[config.mk]
export PLATFORM = asap7
export DESIGN_NAME = instr_mem_loader
export DESIGN_NICKNAME = d
export VERILOG_FILES = /design/src/rtl/instr_mem_loader.sv
export SDC_FILE = /design/constraint.sdc
export NUM_CORES = 1
export LEC_CHECK = 0
export BUFFER_PORTS_ARGS = -buffer_cell BUFx4_ASAP7_75t_R
export CAP_MARGIN = 20
export CORE_ASPECT_RATIO = 1.4
export CORE_MARGIN = 1.2
export CORE_UTILIZATION = 50
export CORNER = WC
export DETAILED_ROUTE_END_ITERATION = 8
export GPL_TIMING_DRIVEN = 0
export PLACE_DENSITY = 0.72
export SYNTH_ARGS = -nofsm -noshare
export SYNTH_HDL_FRONTEND = slang
export SYNTH_SLANG_ARGS = --single-unit
[constraint.sdc]
# times in ps, capacitances in fF
create_clock -name clk -period 700 [get_ports clk]
set_clock_uncertainty 5 [all_clocks]
set_input_delay 35 -clock clk [delete_from_list [all_inputs] [get_ports clk]]
set_output_delay 35 -clock clk [all_outputs]
set_load 0.5 [all_outputs]
[src/rtl/instr_mem_loader.sv]
// Program loader: streams a 16-bit BE word count plus 32-bit BE words into the instruction-memory write port.
// Latency: 2 + 5*N cycles from LEN_HI entry to FIN, plus 1 cycle in FIN; wr_en one cycle after each 4th byte.
// Backpressure: in_ready high only in LEN_HI/LEN_LO/DATA; with in_valid low the FSM waits indefinitely.
module instr_mem_loader #(
  parameter logic [31:0] BASE_ADDR = 32'h0000_0000,
  parameter int          MAX_WORDS = 64
) (
  input  logic        clk,
  input  logic        rst_n,
  input  logic        start,
  input  logic [7:0]  in_data,
  input  logic        in_valid,
  output logic        in_ready,
  output logic        wr_en,
  output logic [31:0] wr_addr,
  output logic [31:0] wr_data,
  output logic        cpu_hold,
  output logic        done,
  output logic        overflow,
  output logic [15:0] words_loaded
);

  typedef enum logic [2:0] {IDLE, LEN_HI, LEN_LO, DATA, WRITE, FIN} state_t;

  localparam logic [31:0] MAX_W = 32'(MAX_WORDS);

  state_t      state;
  state_t      state_nxt;
  logic [15:0] count;
  logic [15:0] k;
  logic [1:0]  b;
  // Only the first three bytes of a word need storing; the fourth goes
  // straight into wr_data on its handshake.
  logic [23:0] word;
  logic        hs;
  logic        room;
  logic [15:0] len_full;

  assign hs       = in_valid && in_ready;
  assign room     = ({16'd0, k} < MAX_W);
  assign len_full = {count[15:8], in_data};

  // State register; reset mid-load drops straight back to IDLE.
  always_ff @(posedge clk) begin
    if (!rst_n) state <= IDLE;
    else        state <= state_nxt;
  end

  // Next-state decode and the state-derived strobes.
  always_comb begin
    state_nxt = state;
    in_ready  = 1'b0;
    wr_en     = 1'b0;
    cpu_hold  = (state != IDLE);
    done      = 1'b0;
    case (state)
      IDLE: begin
        if (start) state_nxt = LEN_HI;
      end
      LEN_HI: begin
        in_ready = 1'b1;
        if (hs) state_nxt = LEN_LO;
      end
      LEN_LO: begin
        in_ready = 1'b1;
        if (hs) state_nxt = (len_full == 16'd0) ? FIN : DATA;
      end
      DATA: begin
        in_ready = 1'b1;
        if (hs && b == 2'd3) state_nxt = WRITE;
      end
      WRITE: begin
        wr_en     = room;
        state_nxt = ((k + 16'd1) == count) ? FIN : DATA;
      end
      FIN: begin
        done      = 1'b1;
        state_nxt = IDLE;
      end
      default: state_nxt = IDLE;
    endcase
  end

  // Datapath: count capture, byte assembly, write address/data, load statistics.
  always_ff @(posedge clk) begin
    if (!rst_n) begin
      count        <= 16'd0;
      k            <= 16'd0;
      b            <= 2'd0;
      word         <= 24'd0;
      wr_addr      <= 32'd0;
      wr_data      <= 32'd0;
      overflow     <= 1'b0;
      words_loaded <= 16'd0;
    end else begin
      case (state)
        IDLE: begin
          if (start) begin
            overflow     <= 1'b0;
            words_loaded <= 16'd0;
            k            <= 16'd0;
            b            <= 2'd0;
          end
        end
        LEN_HI: begin
          if (hs) count[15:8] <= in_data;
        end
        LEN_LO: begin
          if (hs) begin
            count[7:0] <= in_data;
            if ({16'd0, len_full} > MAX_W) overflow <= 1'b1;
          end
        end
        DATA: begin
          if (hs) begin
            word <= {word[15:0], in_data};
            b    <= b + 2'd1;
            // Address/data only move for words that will really be written,
            // so they hold the last written values otherwise.
            if (b == 2'd3 && room) begin
              wr_data <= {word, in_data};
              wr_addr <= BASE_ADDR + {14'd0, k, 2'b00};
            end
          end
        end
        WRITE: begin
          if (room) words_loaded <= words_loaded + 16'd1;
          k <= k + 16'd1;
          b <= 2'd0;
        end
        default: ;
      endcase
    end
  end

endmodule

# After elaboration in Yosys (flattened, before gate mapping)
# Index checks and enable logic that the tools add are counted.
[classes]
muxes = 21
add_sub_neg = 3
order_cmp = 2
eq_ne = 14
reduce_logical = 19
[op_table]
columns = ["cell", "count"]
rows = [
  ["$pmux 16 s2", 2],
  ["$add 16x1->16 const B", 2],
  ["$mux 16", 2],
  ["$mux 3", 6],
  ["$eq 16x16->1", 1],
  ["$gt 16x7->1 const B", 1],
  ["$logic_not 16->1", 1],
  ["$lt 16x7->1 const B", 1],
  ["$pmux 3 s5", 1],
  ["$ne 2x2->1 const B", 7],
  ["$reduce_and 3->1", 3],
  ["$reduce_and 2->1", 4],
  ["$reduce_and 4->1", 2],
  ["$eq 3x2->1 const B", 2],
  ["$eq 3x3->1 const B", 2],
  ["$mux 1", 6],
  ["$pmux 2 s3", 1],
  ["$reduce_bool 3->1", 2],
  ["$mux 2", 2],
  ["$reduce_bool 2->1", 2],
  ["$eq 3x1->1 const B", 1],
  ["$logic_and 1x1->1", 3],
  ["$logic_not 3->1", 1],
  ["$reduce_or 3->1", 1],
  ["3 further kinds", 3],
]
[word_totals]
output_inout_bits = 85
inputBits = 12
word_cells = 69
register_bits = 126

# Depth between registers and ports, before layout
# Gate-level depths: netlist (run 1).
[logic_depth]
ltp_word = 7
mapped_depth = 11
depth_no_buf = 6

# Least setup slack after synthesis (run 1)
# OpenSTA, ideal clock, no wires.
[synth_timing]
path_type = "register -> register"
from = "reg k[1]"
to = "reg state[1]"
setup_slack_ps = 109.5
arrival_time_ps = 577.6
t_required_ps = 687.1
synth_period_minus_slack_ps = 590.5
setup_time_ps = 7.9
stages_incl_launch_ff = 11
path_buffers = 4
cell_sequence = "DFFHQNx1 -> BUFx6f -> OR5x1 -> BUFx6f -> OR4x2 -> BUFx6f -> OA211x2 -> OR3x1 -> OR5x1 -> OA211x2 -> BUFx6f"
[synth_via]
elab_chain_len = 4
[synth_rtl]
columns = ["item", "line", "source"]
rows = [
  ["start, declared", "30", "logic [15:0] k;"],
  ["start signal, assigned", "128", "k <= k + 16'd1;"],
  ["$add 16x1->16", "74", "state_nxt = ((k + 16'd1) == count) ? FIN : DATA;"],
  ["$eq 16x16->1", "74", ""],
  ["$mux 3", "74", ""],
  ["$pmux 3 s5", "56", "case (state)"],
  ["end signal, assigned", "46", "else state <= state_nxt;"],
  ["end, declared", "27", "state_t state;"],
]
# Every way passes these cells.
# A chain may end at the register's enable or synchronous reset.

# Worst setup path after layout (run 1)
[layout_timing]
from = "reg state[1]"
to = "reg wr_data[0]"
[layout_via]
elab_chain_len = 5
elab_cells_between_ends = 7
classes_between = "eq/ne (3); mux (1); reduce/logical (3)"
[layout_rtl]
columns = ["item", "line", "source"]
rows = [
  ["$eq 3x2->1 (tied with other cells)", "56, 96", ""],
  ["$reduce_or 3->1 (no source line)", "-", ""],
  ["$mux 1", "56", ""],
  ["$logic_and 1x1->1", "39", "assign hs = in_valid && in_ready;"],
  ["$reduce_and 3->1 (no source line) (*)", "-", ""],
  ["end signal, assigned", "121", "wr_data <= {word, in_data};"],
  ["end, declared", "16", "output logic [31:0] wr_data,"],
]
# Every way passes the cells marked *; elsewhere a longest branch is shown, timed or not.

==> impl_results.md, run 1 <==
* Clk buf depth at 2
* GRT Total Usage at 0.0898
* Unrepaired setup endpoints after global routing: false
* Clock power frac at 0.369
* Sw power at 0.000135 W
* DRT Pass-1 Iters at 6
* Half-perimeter wire length after placement at ~1.4 mm
* Setup violators final at 0
* RePlAce Congestion at 0.562
* Distinct cells, synth at 33
* Worst reg-to-reg path cell count at 11
* Worst slew pin tran at roughly 120 ps
* Crit path largest cell delay at 73 ps
* Comb power frac at 0.250
* Ys flop type: DFFHQNx1
* Pleak at 1830 nW
* Vias in the first global route at 6186
* Area grow syn2layout at 19.6%
* Setup CP Type: flip-flop to flip-flop
* # hold bufs at CTS at 3
* Peak VDD IR at 1.53 mV
* Root Driver: BUFx4
* Tot Pwr at 0.000512 W
* Layout cell share with drive strength beyond 1 at 0.464
* Switching Fraction at 0.263
* CTS resizes at 0
* First-pass GRT wire length at approximately 3.0 mm
* Arr. time, crit path at 740 ps
* Largest net degree at the start of global routing at 17
* Clock transition at the registers of the reported paths at 21 ps
* Slowest stage cell, crit path: DFFHQNx1
* Min Tclk post-route at 629 ps
* Clk Latency, worst-skew pair at 124 ps
* FMAX at 1.59 GHz
* Cells after Synth at 790
* Commonest non-fill, non-tap cell in the layout: BUFx2
* Die H at 18.7 um
* Relative slew slack at 0.624
* Status: finished, final reports clean
* WL final at 1.90 mm
* Crit-path cells: BUFx2 > INVx1 > AND3x1 > BUFx2 > NAND2x1 > OR4x1 > BUFx2 > BUFx2 > BUFx2 > OA211x2 > BUFx2
* Yosys top cell by area: DFFHQNx1
* Wire per inst at about 1.8 um
* Synth area leaders: DFFHQNx1 (39%), BUFx2 (11%), OA211x2 (11%)
* Dominant cell type by count on the critical path: BUFx2
* 1st-iter DRT viols at 169
* Setup TNS at 0 ps
* H-tree levels at 4
* TritonCTS Buffers at 17
* Synthesized cell area at between 90 and 100 um2
* NumNets Final at 926
* Antenna viol nets, final at 0
* Power Internal at around 0.00038 W
* Worst hold path type: input pin to flip-flop
* Max-cap violations at 0
* Vias after detailed routing at between 6000 and 7000
* Die Area at 262 um2
* Final Hold Fails at 0
* Commonest cells after routing, fill and taps aside: BUFx2 (155), DFFHQNx1 (126), INVx1 (114), OA211x2 (86), BUFx4 (81)
* Register bit total from synthesis at 126
* TritonCTS clock tree: done
* Synth async-reset ratio at 0
* Area share of the largest cell type after synthesis at 0.388
* Sequential share of the synthesized area at 0.388
* FP Rows at 59
* Startpoint Class: flip-flop
* Initial core utilization at 0.514
* Crit path required time at 811 ps
* Number of vias per cell at approximately 6.4
* Final slew viol count at 0
* CP endpoint kind: flip-flop
* CTS Sinks at ~130
* Die Span X at 14.0 um
* Worst hold path cell count at 4
* Fin Hold WS at between 7 and 8 ps
* Tcrit/Tclk final at 0.898
* Reg power frac at 0.381
* Post-CTS setup buffers at 0
* Grt total ovfl at 0
* Synthesized area per cell at 0.120 um2
* DRC at 0
* Core ar. at 184 um2
* Worst-path fanout max at 10
* Diodes inserted at 0
* Power Dens Cells at roughly 4500 nW/um2
* IO Port Bufs at 80
* YS warnings at 1
* Top-Level Pins at 97
worst max-delay path: cells and delay by family (launching register included):
family,cells,cell delay [ps]
buffers and inverters,7,318
AND/OR/NAND/NOR,3,162
flip-flops,1,72
AO/OA/AOI/OAI,1,58
state kept, by name (all words and copies together) (netlist names):
name and cells:
wr_data 32, wr_addr 16, overflow 1, words_loaded 16, k 16, b 2, count 16, word 24
state 3
per-layer routing:
metal / GRT usage / vias up / wire length [um]
M1: - / 2750 / -
M2: 0.180 / 3567 / 702
M3: 0.201 / 295 / 1030
M4: 0.0289 / 64 / 116
M5: 0.0239 / 0 / 50
M6: 0 / 0 / 0
M7: 0 / - / 0
power by group through the flow:
stage | clock [W] | sequential (W) | combinational (W)
global route | 0.000196 | 0.000196 | 0.000134
detailed placement | 0 | 0.000201 | 0.000126
global placement | 0 | 0.000201 | 0.000126
finish | 0.000189 | 0.000195 | 0.000128
floorplan | 0 | 0.000199 | 0.000107
CTS | 0.000190 | 0.000195 | 0.000127
logic make-up (layout without fill, tap and decap cells):
logic type / count (synthesis) / after routing / share of synthesized area
xor gates and xnor gates: 26 / 26 / 0.0440
and+or+nand+nor: 197 / 197 / 0.191
DFF: 126 / 126 / 0.388
buffers and inverters: 263 / 385 / 0.171
other: 1 / 16 / 0.000462
AOI/OAI and AO/OA: 177 / 177 / 0.206
metrics by stage:
stage / area (um2) / util / instances / setup slack, ps
finish: 113 / 0.615 / 1045 / 71.1
global placement: 107 / 0.581 / 1003 / 80.0
detailed placement: 107 / 0.581 / 1003 / 82.1
floorplan: 95.4 / - / 805 / 109
global route: 113 / 0.615 / 1045 / 49.9
CTS: 113 / 0.612 / 1038 / 69.9
final timing paths:
path          startpoint              end  slack (ps)
max             state[1]       wr_data[0]          71
min                start  words_loaded[4]           7
max reg2reg     state[1]       wr_data[0]          71
min reg2reg  wr_addr[10]      wr_addr[10]          83
synthesized netlist by cell type, types with 2 or more instances:
library cell	instances
DFFHQNx1	126
BUFx6f	4
INVx1	114
AND2x2	17
OR3x1	23
AOI211x1	2
OR5x1	7
AOI21x1	12
OR4x1	15
BUFx3	2
NAND2x1	72
AND3x1	28
OR4x2	3
OA21x2	14
XOR2x2	6
BUFx2	143
OR2x2	10
NOR2x1	11
OAI21x1	10
AO21x1	47
XNOR2x2	20
AND5x1	2
AO22x1	2
OA211x2	86
AND4x1	6
area by class of cell:
type | instances | area (um2)
fillers | 1022 | 70.8
well taps | 118 | 3.44
repair buffers | 90 | 8.89
plain buffers | 149 | 11.2
clock inverters | 5 | 0.437
clock buffers | 27 | 5.12
multi-input cells | 400 | 41.8
tie cells | 16 | 0.700
inverters | 114 | 4.99
flip-flops and latches | 126 | 36.7
Power figures use the tool's default switching activity.
==> run 2, diff against run 1 <==
Settings changed: CORE_MARGIN 1.2 to 1.
==> impl_results.md, run 2 (synthesis gave the netlist of run 1 again) <==
* Antenna viol nets, final at 0 (unchanged)
* NumNets Final at 927 (+0.11%)
* Setup CP Type: flip-flop to flip-flop
* Core ar. at 187 um2 (+1.7%)
* Setup violators final at 0 (unchanged)
* DRT Pass-1 Iters at 4 (-2)
* Clk Latency, worst-skew pair at 124 ps (about the same)
* Initial core utilization at 0.506 (-0.00857)
* R2r endpoint: state[1]
* RePlAce Congestion at 0.553 (-1.7%)
* Commonest cells after routing, fill and taps aside: BUFx2 (155), DFFHQNx1 (126), INVx1 (114), OA211x2 (86), BUFx4 (81)
* Relative slew slack at 0.636 (+0.0123)
* Min Tclk post-route at 632 ps (+2.73 ps)
* Worst-path fanout max at 10 (unchanged)
* CP endpoint kind: flip-flop
* Worst reg-to-reg path cell count at 9 (-2)
* Finished Layout Cells at 1047 (+0.19%)
* Diodes inserted at 0 (unchanged)
* Registers with the most flip-flops: wr_data: 32 flops, word: 24 flops
* Clk buf depth at 2 (unchanged)
* Peak VDD IR at 1.58 mV (+2.8%)
* Wire per inst at 1.79 um (-1.2%)
* Tcrit/Tclk final at 0.902 (+0.00390)
* Power Dens Cells at 4510 nW/um2 (-0.16%)
* Fin Hold WS at 10.4 ps (+3.26 ps)
* Worst hold path type: input pin to flip-flop
* Placed cells at 1005 (+0.20%)
* Unrepaired setup endpoints after global routing: false
* Top-Level Pins at 97 (unchanged)
* Half-perimeter wire length after placement at 1.39 mm (-1.5%)
* FP Rows at 60 (+1.7%)
* Worst setup path start: k[2]
* Final Hold Fails at 0 (unchanged)
* Clock transition at the registers of the reported paths at 22 ps (about the same)
* Largest net degree at the start of global routing at 17 (unchanged)
* TritonCTS Buffers at 17 (unchanged)
* Vias in the first global route at 6373 (+3.0%)
* TritonCTS clock tree: done
* Area grow syn2layout at 19.9%
* Root Driver: BUFx4
* GRT Total Usage at 0.0946 (+0.00478)
* Setup TNS at 0 ps (unchanged)
* Max reg flops at 32 (unchanged)
* Number of vias per cell at 6.37 (-0.25%)
* DRC at 0 (unchanged)
* H-tree levels at 4 (unchanged)
* FMAX at 1.58 GHz (-0.43%)
* Grt total ovfl at 0 (unchanged)
* IO Port Bufs at 80 (unchanged)
* Status: finished, final reports clean
* Tot Pwr at 0.000512 W (+0.13%)
* Reg with most FFs: wr_data
* Pleak at 1830 nW (about the same)
* Crit path required time at 811 ps (about the same)
* WL final at 1.88 mm (-1.0%)
* CTS Sinks at 126 (unchanged)
* Vias after detailed routing at 6672 (-0.060%)
* CP endpoint: state[1]
* R2R Path Start: k[2]
* Die Span X at 13.6 um (-2.9%)
* Post-CTS setup buffers at 0 (unchanged)
* Die Area at 249 um2 (-4.9%)
* First-pass GRT wire length at 3.01 mm (+0.60%)
* Arr. time, crit path at 743 ps (+3 ps)
* 1st-iter DRT viols at 151 (-11%)
* Commonest non-fill, non-tap cell in the layout: BUFx2
* Max-cap violations at 0 (unchanged)
* Layout cell share with drive strength beyond 1 at 0.464 (unchanged)
* Die H at 18.3 um (-2.1%)
* Final slew viol count at 0 (unchanged)
* Flop2flop setup slack at 68 ps (-3 ps)
* Startpoint Class: flip-flop
* Worst slew pin tran at 116 ps (-3.95 ps)
==> run 2: area by class of cell <==
class | count | area (um2)
Timing Repair Buffer | 91 | 8.97
Clock buffer | 23 | 4.75
Fill cell | 1028 | 73.6
Multi-Input combinational cell | 400 | 41.8
Tap cell | 120 | 3.50
Buffer | 149 | 11.2
Sequential cell | 126 | 36.7
Clock inverter | 8 | 1.01
Tie cell | 16 | 0.700
Inverter | 114 | 4.99
==> run 2: worst max-delay path, cell delays in order (launching register included) <==
cell	delay (ps)
DFFHQNx1	110
OR5x1	87
BUFx6f	38
OR4x2	74
BUFx6f	38
OA211x2	49
OR3x1	48
OR5x1	87
OA211x2	58
BUFx6f	27
==> run 2: how the worst min path moves through the flow <==
stage                           start               to  slack, ps  cells after the start
final                           start  words_loaded[1]         10                      5
after global routing            start  words_loaded[1]          6                      5
after CTS                  in_data[6]       wr_data[6]          3                      3
after detailed placement  wr_addr[11]      wr_addr[11]         83                      2
after global placement    wr_addr[13]      wr_addr[13]         82                      2
after floorplan                 start         overflow         59                      2
==> run 2: repair_timing <==
action                                 4_1_cts  5_1_grt
setup endpoints to repair                    0        0
hold buffers                                 9        2
resized for setup                            0        0
endpoints found under the hold margin       24        4
==> run 2: power breakdown <==
| part | total (W) | switching (W) | internal, W |
|---|---|---|---|
| Clock | 0.000190 | 0.0000731 | 0.000116 |
| Sequential | 0.000195 | 0.00000736 | 0.000187 |
| Combinational | 0.000128 | 0.0000580 | 0.0000684 |
==> run 2: layer usage <==
| metal | vias up | wire [um] | track usage |
|---|---|---|---|
| M6 | 0 | 0 | 0 |
| M2 | 3578 | 704 | 0.196 |
| M1 | 2751 | - | - |
| M5 | 0 | 48 | 0.0256 |
| M3 | 275 | 990 | 0.204 |
| M7 | - | 0 | 0 |
| M4 | 68 | 134 | 0.0338 |
==> run 2: through the flow <==
stage / instance area (um2) / util / setup slack, ps
3_5_place_dp: 107 / 0.572 / 78.2
3_3_place_gp: 107 / 0.572 / 77.8
2_1_floorplan: 95.4 / - / 109
4_1_cts: 113 / 0.606 / 71.4
6_report: 114 / 0.607 / 68.3
5_1_grt: 114 / 0.607 / 50.5
==> run 3, diff against run 2 <==
Settings changed: CELL_PAD_IN_SITES_DETAIL_PLACEMENT set to 0, CELL_PAD_IN_SITES_GLOBAL_PLACEMENT set to 1, CORE_UTILIZATION 50 to 46, CTS_CLUSTER_DIAMETER set to 50, PLACE_DENSITY 0.72 to not set, PLACE_DENSITY_LB_ADDON set to 0.1.
==> impl_results.md, run 3 (synthesis gave the netlist of run 1 again) <==
* Status: finished, final reports clean
* Worst slew pin tran at 117 ps (+0.987 ps)
* Relative slew slack at 0.633 (-0.00309)
* Commonest non-fill, non-tap cell in the layout: BUFx2
* Top-Level Pins at 97 (unchanged)
* Slowest stage cell, crit path: DFFHQNx1
* Reg power frac at 0.400 (+0.020)
* Antenna viol nets, final at 0 (unchanged)
* Power Dens Cells at 4340 nW/um2 (-3.8%)
* Clk Latency, worst-skew pair at 123 ps (about the same)
* Vias after detailed routing at 6679 (+0.10%)
* NumNets Final at 926 (-0.11%)
* Clock power frac at 0.338 (-0.032)
* Final slew viol count at 0 (unchanged)
* Fillers at 1162 (+13%)
* R2R Path Start: state[1]
* Setup CP Type: flip-flop to flip-flop
* Setup Slack @ Placement at 80.3 ps (+2.10 ps)
* Storage element area at 36.7 um2 (unchanged)
* Switching Fraction at 0.271 (+0.000293)
* Fin area at 113 um2 (-0.90%)
* Die Span X at 14.1 um (+3.6%)
* Min Tclk post-route at 632 ps (+0.640 ps)
* R2r endpoint: wr_data[3]
* Number of vias per cell at 6.37 (about the same)
* Max-cap violations at 0 (unchanged)
* IO Port Bufs at 80 (unchanged)
* Crit-path cells: BUFx2 > INVx1 > AND3x1 > BUFx2 > NAND2x1 > OR4x1 > BUFx2 > BUFx2 > BUFx2 > OA211x2 > BUFx2
* Setup TNS at 0 ps (unchanged)
* Core ar. at 202 um2 (+8.2%)
* Sw power at 0.000132 W (-4.6%)
* Critical path's top delay family: buffers and inverters
* FP Rows at 62 (+3.3%)
* Tcrit/Tclk final at 0.903 (+0.000915)
* Sum of buffers and inverters on the critical path at 7 (+4)
* Half-perimeter wire length after placement at 1.50 mm (+8.0%)
* Pleak at 1810 nW (-1.2%)
* Grt total ovfl at 0 (unchanged)
* Clk buf depth at 2 (unchanged)
* TritonCTS Buffers at 17 (unchanged)
* Final Hold Fails at 0 (unchanged)
* Comb power frac at 0.262 (+0.013)
* Dominant cell type by count on the critical path: BUFx2
* First-pass GRT wire length at 3.12 mm (+3.7%)
* Placed instance area at 107 um2 (+0.11%)
* Wire per inst at 1.88 um (+5.1%)
* 1st-iter DRT viols at 106 (-30%)
* Layout cell share with drive strength beyond 1 at 0.463 (-0.00116)
* Vias in the first global route at 6481 (+1.7%)
* Worst-path fanout max at 10 (unchanged)
* Die H at 19.0 um (+3.8%)
* Area grow syn2layout at 18.9%
* CTS resizes at 0 (unchanged)
* Crit. path cell count at 11 (+2)
* DRT Pass-1 Iters at 3 (-1)
* Worst setup path start: state[1]
* Initial core utilization at 0.468 (-0.0382)
* H-tree levels at 4 (unchanged)
* Fin worst setup slack at 67.7 ps (-0.640 ps)
* Root Driver: BUFx4
* CP endpoint kind: flip-flop
* GRT Total Usage at 0.0913 (-0.00331)
* Crit path largest cell delay at 72 ps (-38 ps)
* Flop2flop setup slack at 68 ps (about the same)
* Largest net degree at the start of global routing at 17 (unchanged)
* FMAX at 1.58 GHz (-0.10%)
* Diodes inserted at 0 (unchanged)
* Startpoint Class: flip-flop
* Reg with most FFs: wr_data
* RePlAce Congestion at 0.552 (-0.13%)
* Setup violators final at 0 (unchanged)
* Power Internal at 0.000354 W (-4.7%)
* Worst reg-to-reg path cell count at 11 (+2)
* Unrepaired setup endpoints after global routing: false
* Multi-input gate area at 41.8 um2 (unchanged)
* Registers with the most flip-flops: wr_data: 32 flops, word: 24 flops
* Crit path required time at 809 ps (-2 ps)
* TritonCTS clock tree: done
* WL final at 1.98 mm (+5.3%)
* Peak VDD IR at 1.74 mV (+10%)
* DRC at 0 (unchanged)
* Max reg flops at 32 (unchanged)
* Commonest cells after routing, fill and taps aside: BUFx2 (156), DFFHQNx1 (126), INVx1 (114), OA211x2 (86), BUFx4 (81)
* Clock transition at the registers of the reported paths at 22 ps (about the same)
* Worst hold path type: input pin to flip-flop
* Die Area at 268 um2 (+7.6%)
* CTS Sinks at 126 (unchanged)
* CP endpoint: wr_data[3]
* Arr. time, crit path at 741 ps (-2 ps)
[run 3: changes by cell type in the layout (fill, tap and decap cells not counted)]
cell / change
BUFx2: +1
BUFx4f: +3
INVx5: -2
BUFx24: -2
CKINVDCx5p33: -1
INVx6: -2
INVx3: +1
[run 3: layer usage]
metal  vias to the layer above  wire length [um]  share of wire  track usage
M7                           -                 0              0            0
M6                           0                 0              0            0
M5                           0                61          0.031       0.0264
M4                          76                90          0.046       0.0256
M3                         219              1080           0.55        0.206
M2                        3636               746           0.38        0.182
M1                        2748                 -              -            -
[run 3: through the flow]
stage | instances | total power [W] | util | hold WS, ps
4_1_cts | 1042 | 0.000489 | 0.553 | 0.855
3_5_place_dp | 1009 | 0.000328 | 0.529 | 82.8
6_report | 1049 | 0.000488 | 0.556 | 7.58
2_1_floorplan | 805 | 0.000306 | - | 58.7
3_3_place_gp | 1009 | 0.000327 | 0.529 | 82.7
5_1_grt | 1049 | 0.000502 | 0.556 | 1.47
[run 3: how the worst min path moves through the flow]
stage / cells after the start / to / start / slack, ps
6_report: 3 / count[6] / in_data[6] / 8
5_1_grt: 3 / count[14] / in_data[6] / 1
4_1_cts: 3 / count[5] / in_data[5] / 0.9
3_5_place_dp: 2 / wr_addr[17] / wr_addr[17] / 83
3_3_place_gp: 2 / wr_addr[11] / wr_addr[11] / 83
2_1_floorplan: 2 / overflow / start / 59
[run 3: layout make-up]
class,instances,area share
tie,16,0.00622
multi-input combinational,400,0.371
clock inverter,4,0.00285
clock buffer,26,0.0389
timing repair buffer,90,0.0790
buffer,149,0.0993
sequential,126,0.326
inverter,114,0.0443
tap,124,0.0321
[run 3: power groups by stage]
| stage | Clock [W] | Sequential (W) | Combinational (W) |
|---|---|---|---|
| floorplan | 0 | 0.000199 | 0.000107 |
| global placement | 0 | 0.000201 | 0.000126 |
| detailed placement | 0 | 0.000201 | 0.000127 |
| CTS | 0.000166 | 0.000195 | 0.000128 |
| global route | 0.000172 | 0.000196 | 0.000134 |
| finish | 0.000165 | 0.000195 | 0.000128 |
[run 3: worst register-to-register path, delay by kind of cell (launching register included)]
kind,cells,stage delay [ps]
buffers and inverters,7,323
and+or+nand+nor,3,166
AOI/OAI and AO/OA,1,59
DFF,1,72
[run 3: repair_timing]
action | CTS | global route
hold endpoints to repair | 6 | 24
hold buffers | 3 | 7
setup buffers | 0 | 0
endpoints found under the setup margin | 0 | 0
